--- src/rtl/sdram_port_arbiter_if.sv ---
// Bundle of every port-side and controller-side signal of sdram_port_arbiter.
// slave  : the arbiter's view (takes requests, drives the controller command).
// master : the environment's view (requesters plus the sdram_controller).
interface sdram_port_arbiter_if #(
  parameter int ADDR_W = 22,
  parameter int DATA_W = 16
);
  // Requester port 0
  logic              m0_req;
  logic              m0_rw;
  logic [ADDR_W-1:0] m0_addr;
  logic [DATA_W-1:0] m0_wdata;
  logic              m0_ack;
  logic              m0_rvalid;
  logic [DATA_W-1:0] m0_rdata;
  logic              m0_err;

  // Requester port 1
  logic              m1_req;
  logic              m1_rw;
  logic [ADDR_W-1:0] m1_addr;
  logic [DATA_W-1:0] m1_wdata;
  logic              m1_ack;
  logic              m1_rvalid;
  logic [DATA_W-1:0] m1_rdata;
  logic              m1_err;

  // sdram_controller side
  logic [ADDR_W-1:0] ctl_addr;
  logic [DATA_W-1:0] ctl_wdata;
  logic              ctl_rw;
  logic              ctl_in_valid;
  logic              ctl_busy;
  logic [DATA_W-1:0] ctl_rdata;
  logic              ctl_rvalid;

  modport slave (
    input  m0_req, m0_rw, m0_addr, m0_wdata,
    output m0_ack, m0_rvalid, m0_rdata, m0_err,
    input  m1_req, m1_rw, m1_addr, m1_wdata,
    output m1_ack, m1_rvalid, m1_rdata, m1_err,
    output ctl_addr, ctl_wdata, ctl_rw, ctl_in_valid,
    input  ctl_busy, ctl_rdata, ctl_rvalid
  );

  modport master (
    output m0_req, m0_rw, m0_addr, m0_wdata,
    input  m0_ack, m0_rvalid, m0_rdata, m0_err,
    output m1_req, m1_rw, m1_addr, m1_wdata,
    input  m1_ack, m1_rvalid, m1_rdata, m1_err,
    input  ctl_addr, ctl_wdata, ctl_rw, ctl_in_valid,
    output ctl_busy, ctl_rdata, ctl_rvalid
  );
endinterface

--- src/rtl/sdram_port_arbiter.sv ---
// sdram_port_arbiter: two-port round-robin arbiter in front of one sdram_controller.
// One transaction outstanding at a time. The winning command is latched into holding
// registers, presented to the controller until accepted, and read data is passed
// straight back to the owning port with no added latency.
// Optional feature: define SDRAM_ARB_WATCHDOG_EN to bound the read-return wait to
// TIMEOUT cycles; on expiry the owner gets a one-cycle err pulse.
module sdram_port_arbiter #(
  parameter int ADDR_W  = 22,
  parameter int DATA_W  = 16,
  parameter int TIMEOUT = 255
) (
  input logic                 clk,
  input logic                 reset,
  sdram_port_arbiter_if.slave bus
);

  typedef enum logic [1:0] {
    IDLE    = 2'd0,
    ISSUE   = 2'd1,
    WAIT_RD = 2'd2
  } state_t;

  state_t            state_reg;
  logic              owner_reg;       // port that owns the current transaction
  logic              last_grant_reg;  // port whose command was accepted last
  logic              in_valid_reg;
  logic              hold_rw_reg;
  logic [ADDR_W-1:0] hold_addr_reg;
  logic [DATA_W-1:0] hold_wdata_reg;

  // Per-port views of the requester inputs so arbitration can index by port id.
  logic [1:0]        req_vec;
  logic [1:0]        rw_vec;
  logic [ADDR_W-1:0] addr_arr  [2];
  logic [DATA_W-1:0] wdata_arr [2];

  logic              grant;
  logic              accept;
  logic              rd_done;
  logic              rd_timeout;
  logic              wd_expired;

  logic [1:0]        ack_vec;
  logic [1:0]        rvalid_vec;
  logic [1:0]        err_vec;
  logic [DATA_W-1:0] rdata_arr [2];

  assign req_vec      = {bus.m1_req, bus.m0_req};
  assign rw_vec       = {bus.m1_rw, bus.m0_rw};
  assign addr_arr[0]  = bus.m0_addr;
  assign addr_arr[1]  = bus.m1_addr;
  assign wdata_arr[0] = bus.m0_wdata;
  assign wdata_arr[1] = bus.m1_wdata;

  // Round-robin pick: a lone requester wins, otherwise the port not granted last time.
  always_comb begin
    grant = 1'b0;
    if (req_vec == 2'b10) begin
      grant = 1'b1;
    end else if (req_vec == 2'b11) begin
      grant = ~last_grant_reg;
    end
  end

  // Handshake events. Reset masks them in the same cycle so an abort is immediate.
  assign accept     = in_valid_reg && !bus.ctl_busy && !reset;
  assign rd_done    = (state_reg == WAIT_RD) && bus.ctl_rvalid && !reset;
  assign rd_timeout = (state_reg == WAIT_RD) && wd_expired && !bus.ctl_rvalid && !reset;

`ifdef SDRAM_ARB_WATCHDOG_EN
  // Counter is at least 8 bits, wider only if TIMEOUT needs it.
  localparam int WD_W = ($clog2(TIMEOUT + 1) > 8) ? $clog2(TIMEOUT + 1) : 8;

  logic [WD_W-1:0] wd_cnt_reg;

  assign wd_expired = (wd_cnt_reg == WD_W'(TIMEOUT));

  // Cycles spent in WAIT_RD; held at zero while the command is still being issued.
  always_ff @(posedge clk) begin
    if (reset) begin
      wd_cnt_reg <= '0;
    end else if (state_reg == ISSUE) begin
      wd_cnt_reg <= '0;
    end else if ((state_reg == WAIT_RD) && !wd_expired) begin
      wd_cnt_reg <= wd_cnt_reg + 1'b1;
    end
  end
`else
  // Without the watchdog a read waits for ctl_rvalid indefinitely and err never fires.
  assign wd_expired = 1'b0;

  // TIMEOUT only matters for the watchdog build.
  if (TIMEOUT < 0) begin : g_timeout_unused
  end
`endif

  // Main FSM: arbitrate in IDLE, hold the command in ISSUE, wait for read data in WAIT_RD.
  always_ff @(posedge clk) begin
    if (reset) begin
      state_reg      <= IDLE;
      owner_reg      <= 1'b0;
      last_grant_reg <= 1'b1;
      in_valid_reg   <= 1'b0;
      hold_rw_reg    <= 1'b0;
      hold_addr_reg  <= '0;
      hold_wdata_reg <= '0;
    end else begin
      case (state_reg)
        IDLE: begin
          // Any ctl_rvalid seen here is stray data and is simply not forwarded.
          if (|req_vec) begin
            owner_reg      <= grant;
            hold_rw_reg    <= rw_vec[grant];
            hold_addr_reg  <= addr_arr[grant];
            hold_wdata_reg <= wdata_arr[grant];
            in_valid_reg   <= 1'b1;
            state_reg      <= ISSUE;
          end
        end
        ISSUE: begin
          // Requests are not looked at here; the latched command is what gets issued.
          if (!bus.ctl_busy) begin
            in_valid_reg   <= 1'b0;
            last_grant_reg <= owner_reg;
            state_reg      <= hold_rw_reg ? IDLE : WAIT_RD;
          end
        end
        WAIT_RD: begin
          // Data arriving on the expiry cycle still completes the read normally.
          if (bus.ctl_rvalid || wd_expired) begin
            state_reg <= IDLE;
          end
        end
        default: begin
          state_reg    <= IDLE;
          in_valid_reg <= 1'b0;
        end
      endcase
    end
  end

  // Per-port decode of the handshake events for the current owner only.
  for (genvar gi = 0; gi < 2; gi++) begin : g_port
    assign ack_vec[gi]    = accept && (owner_reg == 1'(gi));
    assign rvalid_vec[gi] = rd_done && (owner_reg == 1'(gi));
    assign err_vec[gi]    = rd_timeout && (owner_reg == 1'(gi));
    assign rdata_arr[gi]  = rvalid_vec[gi] ? bus.ctl_rdata : '0;
  end

  assign bus.m0_ack    = ack_vec[0];
  assign bus.m0_rvalid = rvalid_vec[0];
  assign bus.m0_rdata  = rdata_arr[0];
  assign bus.m0_err    = err_vec[0];
  assign bus.m1_ack    = ack_vec[1];
  assign bus.m1_rvalid = rvalid_vec[1];
  assign bus.m1_rdata  = rdata_arr[1];
  assign bus.m1_err    = err_vec[1];

  assign bus.ctl_in_valid = in_valid_reg && !reset;
  assign bus.ctl_rw       = hold_rw_reg;
  assign bus.ctl_addr     = hold_addr_reg;
  assign bus.ctl_wdata    = hold_wdata_reg;

endmodule

--- src/flat_wrapper.sv ---
// flat-port wrapper written by rule: the top's interface ports become plain ports
module sdram_port_arbiter_flat 
#(
  parameter int ADDR_W  = 22,
  parameter int DATA_W  = 16,
  parameter int TIMEOUT = 255
)
  (clk, reset, bus_m0_req, bus_m0_rw, bus_m0_addr, bus_m0_wdata, bus_m0_ack, bus_m0_rvalid, bus_m0_rdata, bus_m0_err, bus_m1_req, bus_m1_rw, bus_m1_addr, bus_m1_wdata, bus_m1_ack, bus_m1_rvalid, bus_m1_rdata, bus_m1_err, bus_ctl_addr, bus_ctl_wdata, bus_ctl_rw, bus_ctl_in_valid, bus_ctl_busy, bus_ctl_rdata, bus_ctl_rvalid);
  sdram_port_arbiter_if #(.ADDR_W(ADDR_W), .DATA_W(DATA_W)) bus_i ();
  input logic clk;
  input logic reset;
  input wire logic [$bits(bus_i.m0_req)-1:0] bus_m0_req;
  input wire logic [$bits(bus_i.m0_rw)-1:0] bus_m0_rw;
  input wire logic [$bits(bus_i.m0_addr)-1:0] bus_m0_addr;
  input wire logic [$bits(bus_i.m0_wdata)-1:0] bus_m0_wdata;
  output wire logic [$bits(bus_i.m0_ack)-1:0] bus_m0_ack;
  output wire logic [$bits(bus_i.m0_rvalid)-1:0] bus_m0_rvalid;
  output wire logic [$bits(bus_i.m0_rdata)-1:0] bus_m0_rdata;
  output wire logic [$bits(bus_i.m0_err)-1:0] bus_m0_err;
  input wire logic [$bits(bus_i.m1_req)-1:0] bus_m1_req;
  input wire logic [$bits(bus_i.m1_rw)-1:0] bus_m1_rw;
  input wire logic [$bits(bus_i.m1_addr)-1:0] bus_m1_addr;
  input wire logic [$bits(bus_i.m1_wdata)-1:0] bus_m1_wdata;
  output wire logic [$bits(bus_i.m1_ack)-1:0] bus_m1_ack;
  output wire logic [$bits(bus_i.m1_rvalid)-1:0] bus_m1_rvalid;
  output wire logic [$bits(bus_i.m1_rdata)-1:0] bus_m1_rdata;
  output wire logic [$bits(bus_i.m1_err)-1:0] bus_m1_err;
  output wire logic [$bits(bus_i.ctl_addr)-1:0] bus_ctl_addr;
  output wire logic [$bits(bus_i.ctl_wdata)-1:0] bus_ctl_wdata;
  output wire logic [$bits(bus_i.ctl_rw)-1:0] bus_ctl_rw;
  output wire logic [$bits(bus_i.ctl_in_valid)-1:0] bus_ctl_in_valid;
  input wire logic [$bits(bus_i.ctl_busy)-1:0] bus_ctl_busy;
  input wire logic [$bits(bus_i.ctl_rdata)-1:0] bus_ctl_rdata;
  input wire logic [$bits(bus_i.ctl_rvalid)-1:0] bus_ctl_rvalid;
  assign bus_i.m0_req = bus_m0_req;
  assign bus_i.m0_rw = bus_m0_rw;
  assign bus_i.m0_addr = bus_m0_addr;
  assign bus_i.m0_wdata = bus_m0_wdata;
  assign bus_m0_ack = bus_i.m0_ack;
  assign bus_m0_rvalid = bus_i.m0_rvalid;
  assign bus_m0_rdata = bus_i.m0_rdata;
  assign bus_m0_err = bus_i.m0_err;
  assign bus_i.m1_req = bus_m1_req;
  assign bus_i.m1_rw = bus_m1_rw;
  assign bus_i.m1_addr = bus_m1_addr;
  assign bus_i.m1_wdata = bus_m1_wdata;
  assign bus_m1_ack = bus_i.m1_ack;
  assign bus_m1_rvalid = bus_i.m1_rvalid;
  assign bus_m1_rdata = bus_i.m1_rdata;
  assign bus_m1_err = bus_i.m1_err;
  assign bus_ctl_addr = bus_i.ctl_addr;
  assign bus_ctl_wdata = bus_i.ctl_wdata;
  assign bus_ctl_rw = bus_i.ctl_rw;
  assign bus_ctl_in_valid = bus_i.ctl_in_valid;
  assign bus_i.ctl_busy = bus_ctl_busy;
  assign bus_i.ctl_rdata = bus_ctl_rdata;
  assign bus_i.ctl_rvalid = bus_ctl_rvalid;
  sdram_port_arbiter #(.ADDR_W(ADDR_W), .DATA_W(DATA_W), .TIMEOUT(TIMEOUT)) u_core (.clk(clk), .reset(reset), .bus(bus_i));
endmodule
--- config.mk ---
export PLATFORM = asap7
export DESIGN_NAME = sdram_port_arbiter_flat
export DESIGN_NICKNAME = d
export VERILOG_FILES = /design/src/rtl/sdram_port_arbiter_if.sv /design/src/rtl/sdram_port_arbiter.sv /design/src/flat_wrapper.sv
export SDC_FILE = /design/constraint.sdc
export NUM_CORES = 1
export LEC_CHECK = 0
export BUFFER_PORTS_ARGS = -buffer_cell BUFx2_ASAP7_75t_R
export CAP_MARGIN = 5
export CORE_MARGIN = 1
export CORE_UTILIZATION = 44
export CORNER = WC
export CTS_BUF_LIST = BUFx8_ASAP7_75t_R
export DETAILED_ROUTE_END_ITERATION = 7
export PLACE_DENSITY = 0.8
export SLEW_MARGIN = 25
export SYNTH_ARGS = -nofsm -noshare
export SYNTH_HDL_FRONTEND = slang
export SYNTH_SLANG_ARGS = --single-unit
--- constraint.sdc ---
# times in ps, capacitances in fF
create_clock -name clk -period 330 [get_ports clk]
set_input_delay 33 -clock clk [delete_from_list [all_inputs] [get_ports clk]]
set_output_delay 33 -clock clk [all_outputs]
set_load 0.5 [all_outputs]
### After elaboration in Yosys (flattened, before gate mapping)

Cells that the tools add are included.

* bitwise gates (word level): 5
* multiplexer cells: 20
* equality and inequality tests: 7
* reductions and logical operators: 17
* magnitude comparators: 2

Operator list (count)
* 16-bit 2-to-1 mux: 5
* 22-bit 2-to-1 mux: 3
* 1-bit logical AND: 9
* 2-bit 2-to-1 mux: 4
* 2-bit equality test, second input constant: 3
* 1-bit 2-to-1 mux: 6
* 2-bit case mux with 3 select lines: 1
* 3-bit AND reduction: 2
* 2-bit != test, second input constant: 2
* 1-bit NOT: 4
* 2-bit AND reduction: 2
* 1-bit case mux with 3 select lines: 1
* 2-bit by 1-bit equality test with 1-bit output, second input constant: 1
* 2-bit >= comparator, second input constant: 1
* 1-bit logical NOT: 2
* 2-bit logical NOT: 1
* 1-bit by 2-bit < comparator with 1-bit output, second input constant: 1
* 2-bit by 1-bit != test with 1-bit output, second input constant: 1
* 1-bit NOT with 2-bit output: 1
* 2-bit OR reduction: 1

* output and inout port bits: 78
* flip-flop bits (word level): 44
* word-level logic and storage cells: 58
* input bits: 100

### Depth between registers and ports, before layout

Gate-level depths: netlist of the first run.

* depth in word-level cells: 7
* mapped depth: 8
* depth with buffers taken out: 4

### Worst setup path before layout of the first run

OpenSTA, ideal clock, no wires.

* path kind: register to register
* from: register u_core.state_reg[0]
* to: register u_core.hold_addr_reg[20], in the netlist u_core.bus.ctl_addr[20]
* cell stages (with the launch flop): 9
* data required time: 303.2 ps
* slack: -25.1 ps
* library setup time: 26.8 ps
* buffers on the path: 4
* arrival: 328.2 ps
* clock period less this slack: 355.1 ps
* cell sequence: DFFHQNx1 -> BUFx6f -> NAND2x2 -> AO21x2 -> BUFx12f -> BUFx3 -> NAND2x1 -> OA211x2 -> BUFx6f

* cells in the longest elaborated chain, start to end: 2

Ends and longest elaborated chain
* start, declared: RTL line sdram_port_arbiter.sv:23 `state_t state_reg;`
* start signal, assigned: RTL line sdram_port_arbiter.sv:125 `state_reg <= hold_rw_reg ? IDLE : WAIT_RD;`
* 2-bit logical NOT: RTL line sdram_port_arbiter.sv:108 `case (state_reg)`
* 2-bit AND reduction (no source line)
* end signal, assigned: RTL line sdram_port_arbiter.sv:114 `hold_addr_reg <= addr_arr[grant];`
* end, declared: RTL line sdram_port_arbiter.sv:28 `logic [ADDR_W-1:0] hold_addr_reg;`

No other way between the ends.
A chain may end at the register's enable or synchronous reset.

### Worst setup path after layout of the first run

* from: register u_core.owner_reg
* to: output bus_m0_rdata[2]

* cells in the longest elaborated chain, start to end: 3

Ends and longest elaborated chain
* start, declared: RTL line sdram_port_arbiter.sv:24 `logic owner_reg;`
* start signal, assigned: RTL line sdram_port_arbiter.sv:112 `owner_reg <= grant;`
* 1-bit NOT: RTL line sdram_port_arbiter.sv:145 `assign rvalid_vec[gi] = rd_done && (owner_reg == 1'(gi));`
* 1-bit logical AND: RTL line sdram_port_arbiter.sv:145
* 16-bit 2-to-1 mux: RTL line sdram_port_arbiter.sv:147 `assign rdata_arr[gi] = rvalid_vec[gi] ? bus.ctl_rdata : '0;`
* end, declared: RTL line flat_wrapper.sv:18 `output wire logic [$bits(bus_i.m0_rdata)-1:0] bus_m0_rdata;`

No other way between the ends.

==> impl_metrics.json, run 1 <==
{
  "ios": 178,
  "pwr-share-clk_pct": 22.6,
  "p_switching_w": 0.000112,
  "syn_area_um2": 44.1,
  "reg2reg_depth": 7,
  "arrival_ps": 334,
  "nets": 620,
  "async_flop_share_pct": 0,
  "die_w_um": 12.0,
  "worst_pin_slew_ps": 129,
  "syn_inst": 371,
  "areaGrowthSynthToFinish_pct": 29.6,
  "maxCapViolations": 0,
  "peakVddDrop_mv": 2.65,
  "utilization_pct": 58.9,
  "ys_seq_area_share_pct": 29.1,
  "grtUsageTotal_pct": 8.52,
  "die_area_um2": 144,
  "synthFlopType": "DFFHQNx1",
  "cp-end-kind": "output port",
  "fmax_ghz": 2.72,
  "cts_sinks": 44,
  "clk_latency_ps": 69,
  "grt_max_degree": 31,
  "vias": 3630,
  "start_kind": "flop",
  "hp-class": "in2reg",
  "syn_avg_cell_area_um2": 0.119,
  "slew_headroom_pct": 59.8,
  "ys_ff_latch": 44,
  "largest_reg_flops": 22,
  "fin_crit_sh_pct": 111,
  "sw_frac_of_total_pct": 27.8,
  "ys.warnings.count": 1,
  "drc": 0,
  "drt-initial-drc-count": 62,
  "status": "finished with violations",
  "dr.pass1.iters": 3,
  "row_count": 36,
  "final-max-slew-violation-count": 0,
  "fin_setup_tns_ps": -1936,
  "diodes": 0,
  "hold_depth": 3,
  "path_class": "reg2out",
  "vias_per_cell": 6.12,
  "wl_per_cell_um": 1.83,
  "hpwl_um": 780,
  "place.port_buffers": 175,
  "rsz0062_at_grt": "true",
  "drive_above_1_share_pct": 64.7,
  "clock_tree.buffer_depth": 2,
  "wl_um": 1090,
  "finalClockSkew_ps": 3.58,
  "clk_pin_slew_worst_paths_ps": 26,
  "path_max_fanout": 8,
  "p_comb_share_pct": 37.5,
  "dieHeight_um": 12.0,
  "cts_max_level": 2,
  "start_util_pct": 45.5,
  "crit_required_ps": 297,
  "fin_ws_ps": -37.5,
  "cts_made_buffers": 5,
  "place_congestion": 0.566,
  "ys_types": 24,
  "seqPwrFrac_pct": 39.9,
  "root_buffer": "BUFx8",
  "n_fill_cell": 549,
  "setup_viol": 75,
  "violations": "setup timing",
  "p_int_w": 0.000290,
  "core_um2": 97.1,
  "p_leak_nw": 799,
  "grt_pass1_vias": 3521,
  "antenna_left": 0,
  "grt_pass1_wl_um": 1630,
  "finalHoldViolCount": 0,
  "power.density_nw_per_um2": 7040,
  "finalCriticalPeriod_ps": 367,
  "cts_tree": "built",
  "grt_remaining_overflow": 0
}
## critical path, stage by stage (launching register included)
cell	delay, ps
DFFHQNx1	93
BUFx3	41
AND5x2	69
AND2x2	38
BUFx3	24
## final timing paths
| path | startpoint | end | slack, ps |
|---|---|---|---|
| max | u_core.owner_reg | bus_m0_rdata[2] | -37 |
| min | reset | u_core.state_reg[0] | 19 |
| max reg2reg | u_core.state_reg[1] | u_core.bus.ctl_addr[21] | -32 |
| min reg2reg | u_core.in_valid_reg | u_core.in_valid_reg | 104 |
## synthesized netlist by cell type, drive strengths merged, types with 2 or more instances
cell	number	area [um^2]
OR3	4	0.350
OR4	2	0.204
AO21	41	3.60
BUF	67	8.78
NAND2	41	3.65
AND2	72	6.30
OA211	40	4.67
DFFHQN	44	12.8
AND5	2	0.583
AOI21	2	0.233
INV	48	2.10
## cells by family after synthesis
family,synth area share (%)
AOI/OAI and AO/OA,20.5
buffers and inverters,24.6
other,0.0991
and+or+nand+nor,25.7
DFF,29.1
## metal layers
metal	vias to the layer above	wire, um	global-route usage (%)
M1	1455	-	-
M2	1844	412	17.8
M3	258	467	15.7
M4	73	133	4.37
M5	0	75	4.26
M6	0	0	0
M7	-	0	0
## area by class of cell
| type | count | area, um^2 | share of cell area, % |
|---|---|---|---|
| Tie cell | 2 | 0.0875 | 0.153 |
| Inverter | 48 | 2.16 | 3.77 |
| Timing Repair Buffer | 204 | 17.3 | 30.2 |
| Sequential cell | 44 | 12.8 | 22.4 |
| Clock buffer | 6 | 1.05 | 1.84 |
| Tap cell | 72 | 2.10 | 3.67 |
| Multi-Input combinational cell | 215 | 21.6 | 37.7 |
| Clock inverter | 2 | 0.117 | 0.204 |
## power by group through the flow
stage / clock [W] / sequential, W / combinational, W
after floorplan: 0 / 0.000164 / 0.000135
after global placement: 0 / 0.000165 / 0.000124
after detailed placement: 0 / 0.000165 / 0.000126
after CTS: 0.0000928 / 0.000161 / 0.000134
after global routing: 0.0000968 / 0.000162 / 0.000158
final: 0.0000911 / 0.000161 / 0.000151
## repair_timing
item / 4_1_cts / 5_1_grt
hold buffers: 0 / 0
resized for setup: 52 / 21
setup endpoints to repair: 39 / 75
cloned: 4 / 5
pin swaps: 38 / 6
setup buffers: 6 / 5
## metrics by stage
step	hold WS, ps	std cells	instance area, um^2	total power [W]	worst slack (ps)
6_report	18.8	593	57.2	0.000403	-37.5
5_1_grt	18.6	593	57.2	0.000417	-47.0
4_1_cts	17.4	584	55.4	0.000388	-33.2
3_5_place_dp	94.7	566	51.6	0.000291	-8.00
3_3_place_gp	94.5	566	51.6	0.000289	-1.55
2_1_floorplan	57.4	372	44.4	0.000299	-14.9
## cell usage in the layout, fill, tap and decap left out
| cell type | n |
|---|---|
| OA211x2 | 40 |
| OAI21x1 | 1 |
| BUFx8 | 6 |
| DFFHQNx1 | 44 |
| BUFx3 | 39 |
| INVx2 | 4 |
| BUFx12f | 7 |
| INVx3 | 1 |
| OR3x1 | 4 |
| NOR2x1 | 1 |
| BUFx2 | 150 |
| INVx1 | 45 |
| AO21x1 | 40 |
| TIELOx1 | 2 |
| AND5x2 | 6 |
| AOI21x1 | 2 |
| AND2x2 | 72 |
| AOI221x1 | 1 |
| BUFx6f | 6 |
| NAND2x2 | 1 |
| AO21x2 | 1 |
| NAND2x1 | 40 |
| OR2x2 | 1 |
| OR4x1 | 2 |
| BUFx5 | 2 |
| OA21x2 | 1 |
| AND4x1 | 1 |
| AO32x1 | 1 |
Note: power is estimated with default switching activity, not from simulation.
==> run 2: changes to the inputs <==
- CORE_UTILIZATION: 44 -> 50
- PLACE_DENSITY: 0.8 -> 0.86
- clock period: 330 -> 440 ps (I/O delays scaled with it)
==> run 2 against run 1 <==
The flow now finishes without violations; clock skew is 0.93 ps lower; critical path depth stayed put; hold slack worse by 9.0 ps; sequential share of layout area is 2.4 points higher; clock-buffer cell count is 1 lower; critical path type unchanged; die area is 10% lower; core utilization is 1.4 points higher; largest power group unchanged; final cell count is 5.6% lower.
==> impl_metrics.json, run 2 (synthesis results as in run 1) <==
{
  "fin_crit_sh_pct": 96.1,
  "arrival_ps": 379,
  "finalClockSkew_ps": 2.65,
  "seqPwrFrac_pct": 44.5,
  "crit_required_ps": 396,
  "maxCapViolations": 0,
  "path_class": "reg2out",
  "die_w_um": 11.4,
  "busiest_layer": "M3",
  "root_buffer": "BUFx8",
  "grt_remaining_overflow": 0,
  "vias": 3252,
  "path_max_fanout": 17,
  "dieHeight_um": 11.4,
  "start_kind": "flop",
  "peakVddDrop_mv": 2.28,
  "areaGrowthSynthToFinish_pct": 17.2,
  "cts_max_level": 2,
  "p_comb_share_pct": 34.1,
  "finalCriticalPeriod_ps": 423,
  "core_um2": 85.8,
  "fin_setup_tns_ps": 0,
  "p_switching_w": 0.0000746,
  "cts_made_buffers": 5,
  "antenna_left": 0,
  "power.density_nw_per_um2": 5250,
  "start_util_pct": 51.5,
  "fmax_ghz": 2.37,
  "grt_use_m2_pct": 16.8,
  "fin_cells": 560,
  "row_count": 34,
  "grt_pass1_vias": 3398,
  "worst_pin_slew_ps": 214,
  "wl_m2_um": 322,
  "diodes": 0,
  "drive_above_1_share_pct": 62.4,
  "p_int_w": 0.000197,
  "wl_um": 955,
  "postCtsHoldBufs": 0,
  "hp-class": "in2reg",
  "grtUsageTotal_pct": 8.85,
  "cp-end-kind": "output port",
  "cts_tree": "built",
  "grt_pass1_wl_um": 1480,
  "layout_common_cells": "BUFx2 (179), AND2x2 (72), INVx1 (46), DFFHQNx1 (44)",
  "gr-usage-m3_pct": 17.0,
  "wl_per_cell_um": 1.71,
  "drc": 0,
  "p_leak_nw": 674,
  "nets": 594,
  "n_fill_cell": 477,
  "die_area_um2": 130,
  "largest_reg_flops": 22,
  "clk_latency_ps": 67,
  "grt_max_degree": 41,
  "vias_per_cell": 5.81,
  "rsz0062_at_grt": "false",
  "place.port_buffers": 175,
  "ios": 178,
  "dpl_cell_area_um2": 50.8,
  "hpwl_um": 772,
  "sw_frac_of_total_pct": 27.4,
  "drt-initial-drc-count": 34,
  "cts_sinks": 44,
  "grt_use_m4_pct": 5.46,
  "place_congestion": 0.595,
  "clock_tree.buffer_depth": 2,
  "placed_cells": 555,
  "pwr-share-clk_pct": 21.4,
  "setup_viol": 0,
  "dr_wl_m4_um": 150,
  "final-max-slew-violation-count": 0,
  "dr.pass1.iters": 4,
  "slew_headroom_pct": 33.0,
  "status": "completed",
  "clk_pin_slew_worst_paths_ps": 23,
  "post-cts-setup-buffers": 0,
  "finalHoldViolCount": 0,
  "finish.instance_area_um2": 51.7,
  "routed-wl-m3_um": 401,
  "layout.cells.most_common": "BUFx2"
}
-- run 2: layout make-up --
type                            instances  area (um^2)  share of cell area (%)
Tap cell                               68         1.98                    3.83
Inverter                               48         2.13                    4.11
Tie cell                                2       0.0875                   0.169
Sequential cell                        44         12.8                    24.8
Multi-Input combinational cell        211         20.4                    39.4
Clock buffer                            5        0.875                    1.69
Timing Repair Buffer                  182         13.4                    26.0
-- run 2: path summary, 6_finish.rpt --
kind / from / end / slack (ps) / cells past startpoint
worst min-delay path: reset / u_core.state_reg[0] / 10 / 2
worst min register to register: u_core.in_valid_reg / u_core.in_valid_reg / 107 / 1
worst max-delay path: u_core.state_reg[1] / bus_m1_rdata[3] / 17 / 4
worst max register to register: u_core.state_reg[1] / u_core.bus.ctl_wdata[14] / 76 / 5
-- run 2: power groups by stage --
stage / Combinational [W] / Clock [W] / Sequential [W]
3_3_place_gp: 0.0000920 / 0 / 0.000124
6_report: 0.0000927 / 0.0000581 / 0.000121
2_1_floorplan: 0.0000996 / 0 / 0.000123
5_1_grt: 0.0000980 / 0.0000616 / 0.000122
3_5_place_dp: 0.0000932 / 0 / 0.000124
4_1_cts: 0.0000935 / 0.0000592 / 0.000121
-- run 2: through the flow --
stage	util, %	total power [W]	hold WS, ps	worst slack [ps]
after floorplan	-	0.000222	68.4	84.9
after global placement	59.3	0.000216	81.1	77.0
after detailed placement	59.3	0.000217	82.2	72.1
after CTS	60.3	0.000274	7.92	16.8
after global routing	60.3	0.000281	11.4	4.48
final	60.3	0.000272	9.89	17.2
-- run 2: worst max-delay path, stage by stage, from the launching register on --
cell      delay [ps]
DFFHQNx1         110
INVx2             39
AND5x2            88
AND2x2            47
BUFx2             26
-- run 2: timing repair --
item / 4_1_cts / 5_1_grt
gates resized for setup: 1 / 0
setup endpoints to repair: 32 / 0
hold endpoints to repair: 0 / 0
-- run 2: per-layer routing --
layer  vias to the layer above  share of wire [%]
M1                        1384                  -
M2                        1540                 34
M3                         248                 42
M4                          80                 16
M5                           0                8.5
M6                           0                  0
M7                           -                  0
==> run 3: changes to the inputs <==
- CTS_BUF_LIST: BUFx8_ASAP7_75t_R -> BUFx4_ASAP7_75t_R
==> run 3 against run 2 <==
Die area did not move; clock skew rose by 1.9 ps; via count rose by 1.2%.
==> impl_metrics.json, run 3 (synthesis results as in run 1) <==
{
  "cts_sinks": 44,
  "vias_per_cell": 5.84,
  "drive_above_1_share_pct": 62.7,
  "vias": 3291,
  "slew_headroom_pct": 33.0,
  "path_max_fanout": 8,
  "dr.pass1.iters": 4,
  "fin_setup_tns_ps": 0,
  "grt_pass1_wl_um": 1500,
  "status": "completed",
  "peakVddDrop_mv": 2.03,
  "areaGrowthSynthToFinish_pct": 17.2,
  "finalHoldViolCount": 0,
  "root_buffer": "BUFx4",
  "place.port_buffers": 175,
  "drc": 0,
  "grt_pass1_vias": 3434,
  "die_area_um2": 130,
  "start_util_pct": 51.5,
  "worst-path-buf-inv": 2,
  "start_kind": "flop",
  "cts_tree": "built",
  "dieHeight_um": 11.4,
  "finalClockSkew_ps": 4.60,
  "cp_top_family": "simple AND/OR/NAND/NOR gates",
  "layout_common_cells": "BUFx2 (181), AND2x2 (72), INVx1 (45), DFFHQNx1 (44)",
  "dr_wl_m4_um": 150,
  "ios": 178,
  "drt-initial-drc-count": 69,
  "place_congestion": 0.595,
  "fin_cells": 564,
  "layout.cells.most_common": "BUFx2",
  "maxCapViolations": 0,
  "arrival_ps": 384,
  "r2r_slack_ps": 57,
  "finalCriticalPeriod_ps": 428,
  "path_class": "reg2out",
  "diodes": 0,
  "clk_pin_slew_worst_paths_ps": 35,
  "grt_remaining_overflow": 0,
  "wl_um": 963,
  "grtUsageTotal_pct": 8.97,
  "largest_reg_flops": 22,
  "power.density_nw_per_um2": 4960,
  "nets": 598,
  "cts_made_buffers": 5,
  "slowest_stage": "DFFHQNx1",
  "setup_viol": 0,
  "row_count": 34,
  "finish.instance_area_um2": 51.7,
  "p_leak_nw": 672,
  "cp-end-kind": "output port",
  "antenna_left": 0,
  "dpl_cell_area_um2": 50.8,
  "grt_max_degree": 41,
  "placed_cells": 555,
  "clock_tree.buffer_depth": 2,
  "wl_m2_um": 328,
  "hp-class": "in2reg",
  "core_um2": 85.8,
  "worst_pin_slew_ps": 214,
  "fmax_ghz": 2.33,
  "wl_per_cell_um": 1.71,
  "hpwl_um": 772,
  "routed-wl-m3_um": 406,
  "clk_latency_ps": 79,
  "crit_required_ps": 396,
  "slowest_delay_ps": 96,
  "final-max-slew-violation-count": 0,
  "cts_max_level": 2,
  "crit_chain": "BUFx3 -> AND5x1 -> AND2x2 -> BUFx2",
  "die_w_um": 11.4,
  "fin_crit_sh_pct": 97.4,
  "rsz0062_at_grt": "true"
}
run 3: worst paths after layout:
kind | depth (start not counted) | endpoint | startpoint
hold reg to reg | 1 | u_core.in_valid_reg | u_core.in_valid_reg
hold / removal | 3 | u_core.state_reg[0] | reset
setup / recovery | 4 | bus_m0_rdata[9] | u_core.state_reg[0]
setup reg to reg | 6 | u_core.bus.ctl_wdata[1] | u_core.state_reg[1]
run 3: metrics by stage:
step / utilization, % / hold slack, ps / setup WS, ps / power [W]
finish: 60.3 / 16.6 / 11.5 / 0.000257
global route: 60.3 / 14.1 / -2.60 / 0.000266
floorplan: - / 68.4 / 84.9 / 0.000222
CTS: 60.2 / 14.2 / 6.92 / 0.000259
global placement: 59.3 / 81.1 / 77.0 / 0.000216
detailed placement: 59.3 / 82.2 / 72.1 / 0.000217
run 3: final cells by class:
class | instances | area, um^2
clock buffers | 5 | 0.510
repair buffers | 185 | 13.7
inverters | 48 | 2.14
multi-input cells | 212 | 20.5
flip-flops and latches | 44 | 12.8
tie cells | 2 | 0.0875
fillers | 483 | 34.0
well taps | 68 | 1.98
run 3: timing repair:
action,CTS,global route
setup buffers,1,1
gates resized for setup,3,0
hold buffers,1,0
gates cloned,1,0
endpoints found under the hold margin,2,0
setup endpoints to repair,32,23
pin swaps,2,8
run 3: where the power goes:
part | switching [W] | internal (W) | leakage [nW] | total (W)
Sequential | 0.00000874 | 0.000111 | 125 | 0.000120
Clock | 0.0000265 | 0.0000162 | 8.25 | 0.0000427
Combinational | 0.0000385 | 0.0000548 | 538 | 0.0000938
run 3: routing by layer:
metal  vias to the layer above  track usage, %  part of all wire, %
M6                           0               0                    0
M5                           0            4.14                  8.0
M7                           -               0                    0
M2                        1571            16.9                   34
M1                        1396               -                    -
M3                         249            17.5                   42
M4                          75            5.46                   16
run 3: tightest hold or removal path, cell delays in order:
cell	delay, ps
BUFx2	20
BUFx2	37
AOI21x1	18
